===== config.mk =====
export PLATFORM = ihp-sg13g2
export DESIGN_NAME = fxp_widen_accumulate
export DESIGN_NICKNAME = d
export VERILOG_FILES = /design/src/rtl/fxp_pkg.sv /design/src/rtl/fxp_widen.sv /design/src/rtl/fxp_widen_accumulate.sv
export SDC_FILE = /design/constraint.sdc
export NUM_CORES = 1
export LEC_CHECK = 0
export BUFFER_PORTS_ARGS = -buffer_cell sg13g2_buf_2
export CORE_ASPECT_RATIO = 1.4
export CORE_MARGIN = 25
export CORE_UTILIZATION = 45
export DETAILED_ROUTE_END_ITERATION = 6
export GPL_ROUTABILITY_DRIVEN = 1
export PLACE_DENSITY = 0.74
export SLEW_MARGIN = 20
export SYNTH_ARGS = -nofsm -noshare
export SYNTH_HDL_FRONTEND = slang
export SYNTH_SLANG_ARGS = --single-unit

===== constraint.sdc =====
create_clock -name clk -period 2.03 [get_ports clk]
set_input_delay 0.1015 -clock clk [delete_from_list [all_inputs] [get_ports clk]]
set_output_delay 0.1015 -clock clk [all_outputs]
set_load 0.03 [all_outputs]

===== src/rtl/fxp_pkg.sv =====
// Shared types and helpers for the fixed-point
// widen/accumulate datapath.
package fxp_pkg;

    typedef enum logic {
        ACCUM = 1'b0,
        DONE  = 1'b1
    } state_t;

    // Largest positive two's-complement value of the given width.
    function automatic logic [63:0] sat_max(input int width);
        return (64'd1 << (width - 1)) - 64'd1;
    endfunction

    // Most negative two's-complement value of the given width.
    function automatic logic [63:0] sat_min(input int width);
        return 64'd1 << (width - 1);
    endfunction

    // Counter width able to hold 0..n inclusive.
    function automatic int cnt_width(input int n);
        return $clog2(n + 1);
    endfunction

endpackage


===== src/rtl/fxp_widen.sv =====
// Combinational Q(WIO.WFO) -> Q(WIA.WFA) widening:
// sign-extend the integer part, zero-pad the fraction.
module fxp_widen #(
    parameter int WIO = 6,
    parameter int WFO = 11,
    parameter int WIA = 12,
    parameter int WFA = 16
) (
    input  logic [WIO+WFO-1:0] in_data,
    output logic [WIA+WFA-1:0] out_data
);

    localparam int WOUT = WIA + WFA;

    logic signed [WOUT-1:0] ext;

    // Sign-extend to full width, then shift the fraction into place;
    // the bits shifted out are copies of the sign, so the value is exact.
    always_comb begin
        ext      = WOUT'($signed(in_data));
        out_data = ext << (WFA - WFO);
    end

endmodule


===== src/rtl/fxp_widen_accumulate.sv =====
// Widens narrowed samples and accumulates them per frame with a
// saturating adder; reports sum, sticky saturation and flag counts.
module fxp_widen_accumulate
    import fxp_pkg::*;
#(
    parameter int WIO       = 6,
    parameter int WFO       = 11,
    parameter int WIA       = 12,
    parameter int WFA       = 16,
    parameter int FRAME_LEN = 8
) (
    input  logic                             clk,
    input  logic                             reset,
    input  logic                             in_valid,
    output logic                             in_ready,
    input  logic [WIO+WFO-1:0]               in_data,
    input  logic                             in_last,
    input  logic                             in_overflow,
    input  logic                             in_underflow,
    output logic                             out_valid,
    input  logic                             out_ready,
    output logic [WIA+WFA-1:0]               out_sum,
    output logic [cnt_width(FRAME_LEN)-1:0]  out_count,
    output logic [cnt_width(FRAME_LEN)-1:0]  out_of_count,
    output logic [cnt_width(FRAME_LEN)-1:0]  out_uf_count,
    output logic                             out_acc_sat
);

    localparam int W  = WIA + WFA;
    localparam int CW = cnt_width(FRAME_LEN);

    localparam logic [W-1:0]  SMAX     = W'(sat_max(W));
    localparam logic [W-1:0]  SMIN     = W'(sat_min(W));
    localparam logic [CW-1:0] LAST_CNT = CW'(FRAME_LEN - 1);

    if (WIA < WIO || WFA < WFO || FRAME_LEN < 1) begin : g_bad_params
        $fatal(1, "fxp_widen_accumulate: illegal parameters");
    end

    state_t        state;
    logic [W-1:0]  acc;
    logic          sat;
    logic [CW-1:0] cnt;
    logic [CW-1:0] of_cnt;
    logic [CW-1:0] uf_cnt;

    logic [W-1:0]  wid;
    logic [W:0]    sum_ext;
    logic [W-1:0]  acc_nxt;
    logic          sat_hit;
    logic          accept;
    logic          frame_end;
    logic [CW-1:0] cnt_nxt;
    logic [CW-1:0] of_nxt;
    logic [CW-1:0] uf_nxt;

    fxp_widen #(
        .WIO (WIO),
        .WFO (WFO),
        .WIA (WIA),
        .WFA (WFA)
    ) u_widen (
        .in_data  (in_data),
        .out_data (wid)
    );

    assign in_ready = (state == ACCUM);

    // Saturating add one bit wider; top-two-bit mismatch means overflow.
    always_comb begin
        sum_ext = {acc[W-1], acc} + {wid[W-1], wid};
        acc_nxt = sum_ext[W-1:0];
        sat_hit = 1'b0;
        if (sum_ext[W] != sum_ext[W-1]) begin
            sat_hit = 1'b1;
            acc_nxt = sum_ext[W] ? SMIN : SMAX;
        end
    end

    // Accept/frame-end decode and next counter values.
    always_comb begin
        accept    = in_valid && in_ready;
        frame_end = accept && (in_last || cnt == LAST_CNT);
        cnt_nxt   = cnt + CW'(1);
        of_nxt    = of_cnt + CW'(in_overflow);
        uf_nxt    = uf_cnt + CW'(in_underflow);
    end

    // Frame FSM: accumulate until frame end, then hold the result
    // until the downstream takes it.
    always_ff @(posedge clk) begin
        if (reset) begin
            state        <= ACCUM;
            acc          <= '0;
            sat          <= 1'b0;
            cnt          <= '0;
            of_cnt       <= '0;
            uf_cnt       <= '0;
            out_valid    <= 1'b0;
            out_sum      <= '0;
            out_count    <= '0;
            out_of_count <= '0;
            out_uf_count <= '0;
            out_acc_sat  <= 1'b0;
        end else begin
            unique case (state)
                ACCUM: begin
                    if (accept) begin
                        acc    <= acc_nxt;
                        sat    <= sat | sat_hit;
                        cnt    <= cnt_nxt;
                        of_cnt <= of_nxt;
                        uf_cnt <= uf_nxt;
                        if (frame_end) begin
                            out_sum      <= acc_nxt;
                            out_count    <= cnt_nxt;
                            out_of_count <= of_nxt;
                            out_uf_count <= uf_nxt;
                            out_acc_sat  <= sat | sat_hit;
                            out_valid    <= 1'b1;
                            state        <= DONE;
                        end
                    end
                end
                DONE: begin
                    if (out_valid && out_ready) begin
                        out_valid <= 1'b0;
                        acc       <= '0;
                        sat       <= 1'b0;
                        cnt       <= '0;
                        of_cnt    <= '0;
                        uf_cnt    <= '0;
                        state     <= ACCUM;
                    end
                end
                default: state <= ACCUM;
            endcase
        end
    end

endmodule

==> results.txt, run 1 <==
Max-fanout violation count: 1
Pleak: 631 nW
Synth top area share: 0.425
FF-to-FF setup slack: 0.06 ns
I/O pins: 67
Worst-Margin Slew: 0.452 ns
Nets: 893
Die width: 174 um
Final Setup Violations: 0
Area grow syn2layout: 22.1%
CP endpoint kind: flip-flop
Max stage delay cell, worst path: a221oi_1
Critical path buffers and inverters: 1
Final ANT Viol Nets: 0
Largest stage delay, worst path: 0.27 ns
Fmax: 507 MHz
Critical R2R Capture: out_sum[25]$_SDFFE_PP0P_
Root Buffer: buf_8
CP cell instances: or2_1 -> a221oi_1 -> o21ai_1 -> a21o_1 -> a221oi_1 -> buf_2 -> nand2b_2 -> mux2_2 -> xnor2_1 -> a221oi_1
Startpoint of the worst register-to-register path: acc[6]$_SDFFE_PP0P_
# rows: 45
Syn avg cell area: 14.5 um2
DR iter-0 viols: 386
NetSw: 0.00113 W
Count of cell types in the netlist: 36
Initial core utilization: 0.461
Routed WL per cell: 25.2 um
Vias per std cell: 6.14
Gr usage total: 0.0740
Seq/Total Area, Yosys: 0.425
Worst path depth: 10
Synth warn: 1
Gpl congestion: 0.541
Most frequent CP cell: a221oi_1
TAP cells: 0
Register share of total power: 0.490
Int Pwr: 0.00390 W
Failing checks: max-fanout violations
Register bit total from synthesis: 84
H-Tree Depth: 4
Clk pwr share: 0.347
CTS Sinks: 84
Post-DP HPWL: 17500 um
Core Util, Final: 0.564
Cell Area, Placed: 10700 um2
Yosys top cell by area: dfrbpq_1
Hold Violations, Final: 0
WL final: 22100 um
R2R depth: 10
Slew headroom: 0.820
Antenna diodes: 0
Placed cells: 821
Crit-path max FO: 4
Share of cells above drive strength 1: 0.129
CP endpoint: out_sum[25]$_SDFFE_PP0P_
Core area: 21000 um2
Comb pwr share: 0.163
Worst Path Arrival: 2.12 ns
Die height: 224 um
Final total power: 0.00503 W
Largest delay share family, worst path: compound AO/OA/AOI/OAI gates
Final Non-Filler Cells: 879
Vias in the first global route: 5023
Final Max Slew Viols: 0
Mapped Area: 9680 um2
Worst VDD drop: 8.46 mV
Mapped Cells: 668
CTS Buf Count: 17
Worst setup startpoint: acc[6]$_SDFFE_PP0P_
Remaining Overflow, GRT: 0
Min cycle time layout: 1.97 ns
Clock Latency Late Sink: 0.30 ns
Skew final: 0.00831 ns
Vias: 5397
Port bufs: 66
Initial antenna violation count: 0
Max Cap Violations: 0
Largest net degree at the start of global routing: 17
Clock-pin transition on the worst setup and hold timing paths: 0.03 ns
Die area: 38900 um2
Top cells by area, synth: dfrbpq_1 (42%), o21ai_1 (7.2%), nor2_1 (6.4%)
CTS Hold Buffers Added: 0
Worst EP required: 2.18 ns
DRC: 0
Hold_ws: 0.0584 ns
Fill count: 1183
Most common flop cell mapped by yosys: dfrbpq_1
CP Launch Type: flip-flop
Worst min path class: in2reg
Sw Share: 0.224
Clk buf depth: 2
First-pass GRT wire length: 33500 um
Cell area after layout: 11800 um2
Final worst-path cycle share: 0.972
TritonRoute pass-1 iters: 5
RSZ-0062 raised after global routing: true
TritonCTS clock tree: done
Status: finished, violations left
Worst Path Class, Setup: reg2reg
PwrDens: 425 nW/um2
[cell usage after synthesis, types with 15 or more instances]
cell type,instances
o21ai_1,77
inv_1,26
nand2_1,58
nand3_1,15
nor2_1,86
a221oi_1,15
and2_1,16
nor3_1,21
xnor2_1,25
a21oi_1,67
dfrbpq_1,84
buf_1,36
xor2_1,18
[stage by stage]
| step | setup slack (ns) | TNS, ns |
|---|---|---|
| 6_report | 0.0574 | 0 |
| 4_1_cts | 0.00398 | 0 |
| 3_5_place_dp | -0.0372 | -0.0908 |
| 2_1_floorplan | 0.245 | 0 |
| 5_1_grt | -0.0312 | -0.185 |
| 3_3_place_gp | 0.0386 | 0 |
[cells by family after synthesis]
| kind of cell | Yosys count | synth area share |
|---|---|---|
| XOR/XNOR | 43 | 0.0645 |
| AO/OA/AOI/OAI | 185 | 0.189 |
| other | 1 | 0.000750 |
| flip-flops | 84 | 0.425 |
| buffers and inverters | 84 | 0.0766 |
| AND/OR/NAND/NOR | 266 | 0.235 |
| multiplexers | 5 | 0.00937 |
[timing repair]
| action | 4_1_cts | 5_1_grt |
|---|---|---|
| resized for setup | 3 | 13 |
| endpoints found under the setup margin | 11 | 48 |
| pin swaps | 2 | 17 |
| setup buffers | 1 | 29 |
[cell usage in the layout (no fill, tap or decap), types with 4 or more instances in the layout]
master	n
a21o_1	12
a21oi_1	65
a221oi_1	15
a22oi_1	13
and2_1	14
and3_1	7
buf_1	79
buf_16	16
buf_2	77
dfrbpq_1	82
inv_1	38
mux2_1	4
nand2_1	58
nand3_1	15
nand3b_1	6
nand4_1	8
nor2_1	85
nor2b_1	12
nor3_1	21
nor4_1	6
o21ai_1	77
or2_1	13
tiehi	84
xnor2_1	25
xor2_1	18
[worst register-to-register path, stage delays in order (launching register included)]
cell and delay (ns):
dfrbpq_2 0.19, or2_1 0.13, a221oi_1 0.17, o21ai_1 0.18
a21o_1 0.17, a221oi_1 0.27, buf_2 0.16, nand2b_2 0.11
mux2_2 0.20, xnor2_1 0.11, a221oi_1 0.13
[layer usage]
metal   global-route usage  wire (um)  share of wire  up-vias
Metal1                   -          -              -     2679
Metal2               0.204      12400           0.56     2455
Metal3              0.0965       7950           0.36      257
Metal4             0.00796       1770          0.080        6
Metal5                   0         69         0.0031        -
[power by group through the flow]
stage          registers [W]  logic [W]  clock network (W)
2_1_floorplan        0.00250   0.000514                  0
3_3_place_gp         0.00248   0.000740                  0
3_5_place_dp         0.00248   0.000756                  0
4_1_cts              0.00246   0.000764            0.00178
5_1_grt              0.00247   0.000895            0.00184
6_report             0.00247   0.000819            0.00175
[layout make-up]
class	count	area (um2)	share of cell area
clock buffers	17	749	0.0634
clock inverters	12	65.3	0.00552
inverters	26	142	0.0120
multi-input cells	499	4850	0.410
flip-flops and latches	84	4120	0.348
tie cells	84	610	0.0516
repair buffers	157	1290	0.109
[how the worst min path moves through the flow]
stage | cells past startpoint | end | startpoint
floorplan | 2 | sat$_SDFFE_PP0P_ | sat$_SDFFE_PP0P_
CTS | 3 | state$_SDFF_PP0_ | out_ready
finish | 3 | state$_SDFF_PP0_ | out_ready
global placement | 2 | sat$_SDFFE_PP0P_ | sat$_SDFFE_PP0P_
global route | 3 | state$_SDFF_PP0_ | out_ready
detailed placement | 2 | out_of_count[1]$_SDFFE_PP0P_ | out_of_count[1]$_SDFFE_PP0P_
[state kept, by name, indices dropped and copies added, names as in the netlist]
name	flops
state	1
uf_cnt	4
out_valid	1
sat	1
of_cnt	4
out_of_count	4
out_count	4
cnt	4
out_uf_count	4
acc	28
out_acc_sat	1
out_sum	28
Note: power is estimated with default switching activity, not from simulation.
==> run 2: changes to the inputs <==
- CORE_MARGIN: 25 -> unset
==> results.txt, run 2 (synthesis gave the netlist of run 1 again) <==
Status: finished, violations left
Failing checks: max-fanout violations
Hold Violations, Final: 0 (unchanged)
Routed WL per cell: 24.1 um (-4.3%)
Gpl congestion: 0.548 (+1.5%)
Slew headroom: 0.872 (+0.0521)
Gr usage total: 0.0862 (+0.0122)
Comb pwr share: 0.162 (about the same)
Max-fanout violation count: 1 (unchanged)
Largest stage delay, worst path: 0.21 ns (-0.06 ns)
Die width: 159 um (-8.6%)
CTS Buf Count: 17 (unchanged)
Worst Path Class, Setup: reg2reg
Largest net degree at the start of global routing: 17 (unchanged)
Vias in the first global route: 5089 (+1.3%)
Share of cells above drive strength 1: 0.141 (+0.0125)
Skew final: 0.0151 ns (+0.00679 ns)
WL final: 21500 um (-2.7%)
Metal3 WL: 7860 um (-1.1%)
H-Tree Depth: 4 (unchanged)
Largest delay share family, worst path: simple AND/OR/NAND/NOR gates
Nets: 907 (+1.6%)
Sw Share: 0.224 (-0.000499)
Fmax: 501 MHz (-1.2%)
Die area: 33200 um2 (-15%)
Vias: 5467 (+1.3%)
Critical path buffers and inverters: 5 (+4)
Final Setup Violations: 0 (unchanged)
CTS Sinks: 84 (unchanged)
Wl on Metal2: 11800 um (-4.5%)
RSZ-0062 raised after global routing: true
Max Cap Violations: 0 (unchanged)
Worst setup startpoint: acc[10]$_SDFFE_PP0P_
Worst VDD drop: 7.41 mV (-13%)
Worst-Margin Slew: 0.321 ns (-0.131 ns)
CP endpoint kind: flip-flop
Int Pwr: 0.00391 W (+0.19%)
Register share of total power: 0.490 (about the same)
Clock-pin transition on the worst setup and hold timing paths: 0.03 ns (about the same)
Port bufs: 66 (unchanged)
Worst Path Arrival: 2.17 ns (+0.05 ns)
Max stage delay cell, worst path: dfrbpq_1
Worst EP required: 2.20 ns (+0.02 ns)
I/O pins: 67 (unchanged)
# rows: 45 (unchanged)
Final ANT Viol Nets: 0 (unchanged)
Antenna diodes: 0 (unchanged)
CP Launch Type: flip-flop
Most frequent CP cell: buf_2
Most common cell after layout, fill and taps aside: nor2_1
Final worst-path cycle share: 0.984 (+0.0122)
First-pass GRT wire length: 32800 um (-2.2%)
Area grow syn2layout: 23.8%
Clock Latency Late Sink: 0.30 ns (about the same)
Pleak: 627 nW (-0.57%)
Die height: 209 um (-6.7%)
Startpoint of the worst register-to-register path: acc[10]$_SDFFE_PP0P_
Hold_ws: 0.0663 ns (+0.00791 ns)
Post-DP HPWL: 16600 um (-5.2%)
Worst min path class: in2reg
Most frequent cells in the layout: nor2_1 (85), tiehi (84), buf_2 (84), buf_1 (83), dfrbpq_1 (79)
DR WL Metal4: 1850 um (+4.7%)
Root Buffer: buf_8
Top Registers: acc: 28 flops, out_sum: 28 flops
PwrDens: 420 nW/um2 (-1.2%)
NetSw: 0.00113 W (about the same)
TritonCTS clock tree: done
Initial antenna violation count: 0 (unchanged)
TritonRoute pass-1 iters: 5 (unchanged)
Remaining Overflow, GRT: 0 (unchanged)
TAP cells: 0 (unchanged)
Final Max Slew Viols: 0 (unchanged)
Vias per std cell: 6.12 (-0.29%)
Initial core utilization: 0.461 (unchanged)
CP cell instances: xor2_1 -> nand4_1 -> nor2b_2 -> a21oi_2 -> a221oi_1 -> buf_2 -> nand3b_1 -> buf_2 -> nand2_2 -> buf_8 -> buf_2 -> buf_2 -> a21oi_1 -> nor2_1
DRC: 0 (unchanged)
Min-Delay Startpoint: out_ready
Final total power: 0.00504 W (+0.13%)
Crit-path max FO: 5 (+1)
DR iter-0 viols: 390 (+1.0%)
Clk pwr share: 0.348 (about the same)
Min cycle time layout: 2.00 ns (+0.0247 ns)
Clk buf depth: 2 (unchanged)
Core area: 21000 um2 (unchanged)
[run 2: layer usage]
layer | vias up | part of all wire | global-route usage
Metal1 | 2707 | - | -
Metal2 | 2482 | 0.55 | 0.249
Metal3 | 276 | 0.36 | 0.110
Metal4 | 2 | 0.086 | 0.00518
Metal5 | - | 0.00084 | 0
[run 2: path summary, 6_finish.rpt]
path	endpoint	slack, ns	depth (start not counted)
setup / recovery	out_sum[4]$_SDFFE_PP0P_	0.03	14
hold / removal	state$_SDFF_PP0_	0.07	3
setup reg to reg	out_sum[4]$_SDFFE_PP0P_	0.03	14
hold reg to reg	out_uf_count[2]$_SDFFE_PP0P_	0.30	2
[run 2: what timing repair did]
action | CTS | global route
hold endpoints to repair | 2 | 0
setup buffers | 6 | 33
hold buffers | 1 | 0
pin swaps | 7 | 26
endpoints found under the setup margin | 14 | 58
resized for setup | 1 | 28
[run 2: cell type report]
| cell class | instances | area (um2) |
|---|---|---|
| clock buffers | 17 | 749 |
| clock inverters | 12 | 65.3 |
| fillers | 1164 | 9000 |
| inverters | 26 | 142 |
| multi-input cells | 499 | 4860 |
| flip-flops and latches | 84 | 4120 |
| tie cells | 84 | 610 |
| repair buffers | 171 | 1430 |
[run 2: worst min-delay path, cell delays in order]
cell and delay, ns:
buf_2 0.07, a21o_1 0.10, a21oi_1 0.05
[run 2: through the flow]
step	setup TNS (ns)	std cells	cell area (um2)	setup WS, ns	util
floorplan	0	751	10300	0.245	-
global placement	0	824	10800	0.0538	0.513
detailed placement	-0.420	824	10800	-0.0544	0.513
CTS	0	860	11700	0.00220	0.556
global route	-0.492	893	12000	-0.0703	0.571
finish	0	893	12000	0.0328	0.571
[run 2: power groups by stage]
stage	Clock (W)	Sequential, W	Combinational, W
final	0.00175	0.00247	0.000818
after floorplan	0	0.00250	0.000514
after global routing	0.00183	0.00248	0.000894
after global placement	0	0.00248	0.000736
after CTS	0.00177	0.00247	0.000763
after detailed placement	0	0.00248	0.000750
==> run 3: changes to the inputs <==
- BUFFER_PORTS_ARGS: -buffer_cell sg13g2_buf_2 -> -buffer_cell sg13g2_buf_4
==> results.txt, run 3 (synthesis gave the netlist of run 1 again) <==
Multi-input logic area: 4900 um2 (+0.78%)
CP endpoint kind: flip-flop
H-Tree Depth: 4 (unchanged)
Worst Path Class, Setup: reg2reg
R2R depth: 10 (-4)
Post-DP HPWL: 16900 um (+1.8%)
DRC: 0 (unchanged)
CP endpoint: out_sum[19]$_SDFFE_PP0P_
Sw Share: 0.223 (-0.000625)
Final ANT Viol Nets: 0 (unchanged)
Worst EP required: 2.18 ns (-0.02 ns)
Remaining Overflow, GRT: 0 (unchanged)
Gpl congestion: 0.516 (-6.0%)
Final Max Slew Viols: 0 (unchanged)
CP Launch Type: flip-flop
Nets: 896 (-1.2%)
Fmax: 499 MHz (-0.29%)
Final worst-path cycle share: 0.987 (+0.00286)
Min cycle time layout: 2.00 ns (+0.00581 ns)
FF-to-FF setup slack: 0.03 ns (about the same)
Max stage delay cell, worst path: a221oi_1
Failing checks: max-fanout violations
Int Pwr: 0.00393 W (+0.64%)
Die area: 33200 um2 (unchanged)
WL final: 21600 um (about the same)
Antenna diodes: 0 (unchanged)
DR iter-0 viols: 427 (+9.5%)
CTS Sinks: 84 (unchanged)
Largest stage delay, worst path: 0.24 ns (+0.03 ns)
Clk buf depth: 2 (unchanged)
CP cell instances: or2_1 -> a221oi_1 -> o21ai_1 -> buf_2 -> a221oi_1 -> nor2_2 -> a221oi_1 -> or3_1 -> mux2_1 -> nor3_1
Vias per std cell: 6.03 (-1.4%)
Max-fanout violation count: 1 (unchanged)
RSZ-0062 raised after global routing: true
Vias: 5322 (-2.7%)
Slew headroom: 0.854 (-0.0180)
Final total power: 0.00507 W (+0.56%)
Comb pwr share: 0.168 (+0.006)
Area grow syn2layout: 27.4%
TritonCTS clock tree: done
Vias in the first global route: 4996 (-1.8%)
Worst VDD drop: 11.5 mV (+56%)
Routed WL per cell: 24.4 um (+1.3%)
Max Cap Violations: 0 (unchanged)
TAP cells: 0 (unchanged)
Cell area after layout: 12300 um2 (+2.9%)
Largest net degree at the start of global routing: 17 (unchanged)
NetSw: 0.00113 W (+0.28%)
Critical R2R Capture: out_sum[19]$_SDFFE_PP0P_
Worst setup startpoint: acc[6]$_SDFFE_PP0P_
Root Buffer: buf_8
Final Setup Violations: 0 (unchanged)
Cell Area, Placed: 11200 um2 (+3.6%)
Critical path buffers and inverters: 1 (-4)
Port bufs: 66 (unchanged)
First-pass GRT wire length: 32800 um (+0.13%)
Status: finished, violations left
# rows: 45 (unchanged)
I/O pins: 67 (unchanged)
Worst Path Arrival: 2.15 ns (-0.02 ns)
Die width: 159 um (unchanged)
Worst min path class: in2reg
Worst-Margin Slew: 0.366 ns (+0.0451 ns)
Crit-path max FO: 6 (+1)
Share of cells above drive strength 1: 0.142 (+0.000626)
Setup tns final: 0 ns (unchanged)
Most frequent CP cell: a221oi_1
Clock-pin transition on the worst setup and hold timing paths: 0.03 ns (about the same)
Gr usage total: 0.0870 (+0.000896)
Register share of total power: 0.488 (-0.002)
Clk pwr share: 0.344 (-0.004)
Sequential cell area: 4120 um2 (-0.13%)
Fill count: 1152 (-1.0%)
Initial antenna violation count: 0 (unchanged)
Clock Latency Late Sink: 0.30 ns (about the same)
TritonRoute pass-1 iters: 4 (-1)
Most frequent cells in the layout: nor2_1 (84), tiehi (84), dfrbpq_1 (82), o21ai_1 (77), buf_1 (75)
Core area: 21000 um2 (unchanged)
Die height: 209 um (unchanged)
Startpoint of the worst register-to-register path: acc[6]$_SDFFE_PP0P_
Pleak: 614 nW (-2.1%)
PwrDens: 411 nW/um2 (-2.3%)
Initial core utilization: 0.461 (unchanged)
Hold Violations, Final: 0 (unchanged)
Largest delay share family, worst path: compound AO/OA/AOI/OAI gates
CTS Buf Count: 17 (unchanged)
Skew final: 0.0110 ns (-0.00408 ns)
Top Registers: acc: 28 flops, out_sum: 28 flops
Worst path depth: 10 (-4)
[run 3: how the worst min path moves through the flow]
stage / slack (ns) / end / start / cells past startpoint
3_3_place_gp: 0.26 / acc[23]$_SDFFE_PP0P_ / reset / 2
5_1_grt: 0.04 / state$_SDFF_PP0_ / out_ready / 3
2_1_floorplan: 0.27 / sat$_SDFFE_PP0P_ / sat$_SDFFE_PP0P_ / 2
6_report: 0.07 / state$_SDFF_PP0_ / out_ready / 3
3_5_place_dp: 0.26 / acc[26]$_SDFFE_PP0P_ / reset / 2
4_1_cts: 0.04 / state$_SDFF_PP0_ / out_ready / 3
[run 3: area by class of cell]
type,count,share of cell area
tie cells,84,0.0494
clock inverters,12,0.00530
repair buffers,160,0.142
multi-input cells,499,0.397
inverters,26,0.0115
clock buffers,17,0.0608
flip-flops and latches,84,0.334
[run 3: power groups by stage]
stage / registers (W) / logic [W] / clock network (W)
after detailed placement: 0.00249 / 0.000781 / 0
after global placement: 0.00248 / 0.000759 / 0
after global routing: 0.00248 / 0.000929 / 0.00182
final: 0.00247 / 0.000851 / 0.00174
after CTS: 0.00247 / 0.000793 / 0.00177
after floorplan: 0.00250 / 0.000514 / 0
[run 3: per-stage QoR]
step	hold WS [ns]	util	instances	setup slack [ns]
after detailed placement	0.263	0.532	824	-0.0337
after floorplan	0.274	-	751	0.245
after global routing	0.0380	0.588	882	-0.0752
after CTS	0.0437	0.574	860	0.00489
after global placement	0.262	0.532	824	0.0482
final	0.0696	0.588	882	0.0269
[run 3: worst reg2reg max path, stage by stage (launching register included)]
cell,delay [ns]
dfrbpq_2,0.19
or2_1,0.12
a221oi_1,0.22
o21ai_1,0.16
buf_2,0.14
a221oi_1,0.24
nor2_2,0.11
a221oi_1,0.20
or3_1,0.17
mux2_1,0.18
nor3_1,0.14
[run 3: routing by layer]
metal / track usage / share of wire / wire, um / vias up
Metal5: 0 / 0.00056 / 12 / -
Metal4: 0.00672 / 0.077 / 1670 / 4
Metal3: 0.107 / 0.35 / 7560 / 236
Metal1: - / - / - / 2682
Metal2: 0.256 / 0.57 / 12300 / 2400
[run 3: timing repair]
item,in CTS,in global routing
resized for setup,2,27
endpoints found under the hold margin,2,0
pin swaps,4,21
endpoints found under the setup margin,6,54
setup buffers,6,23
hold buffers,1,0
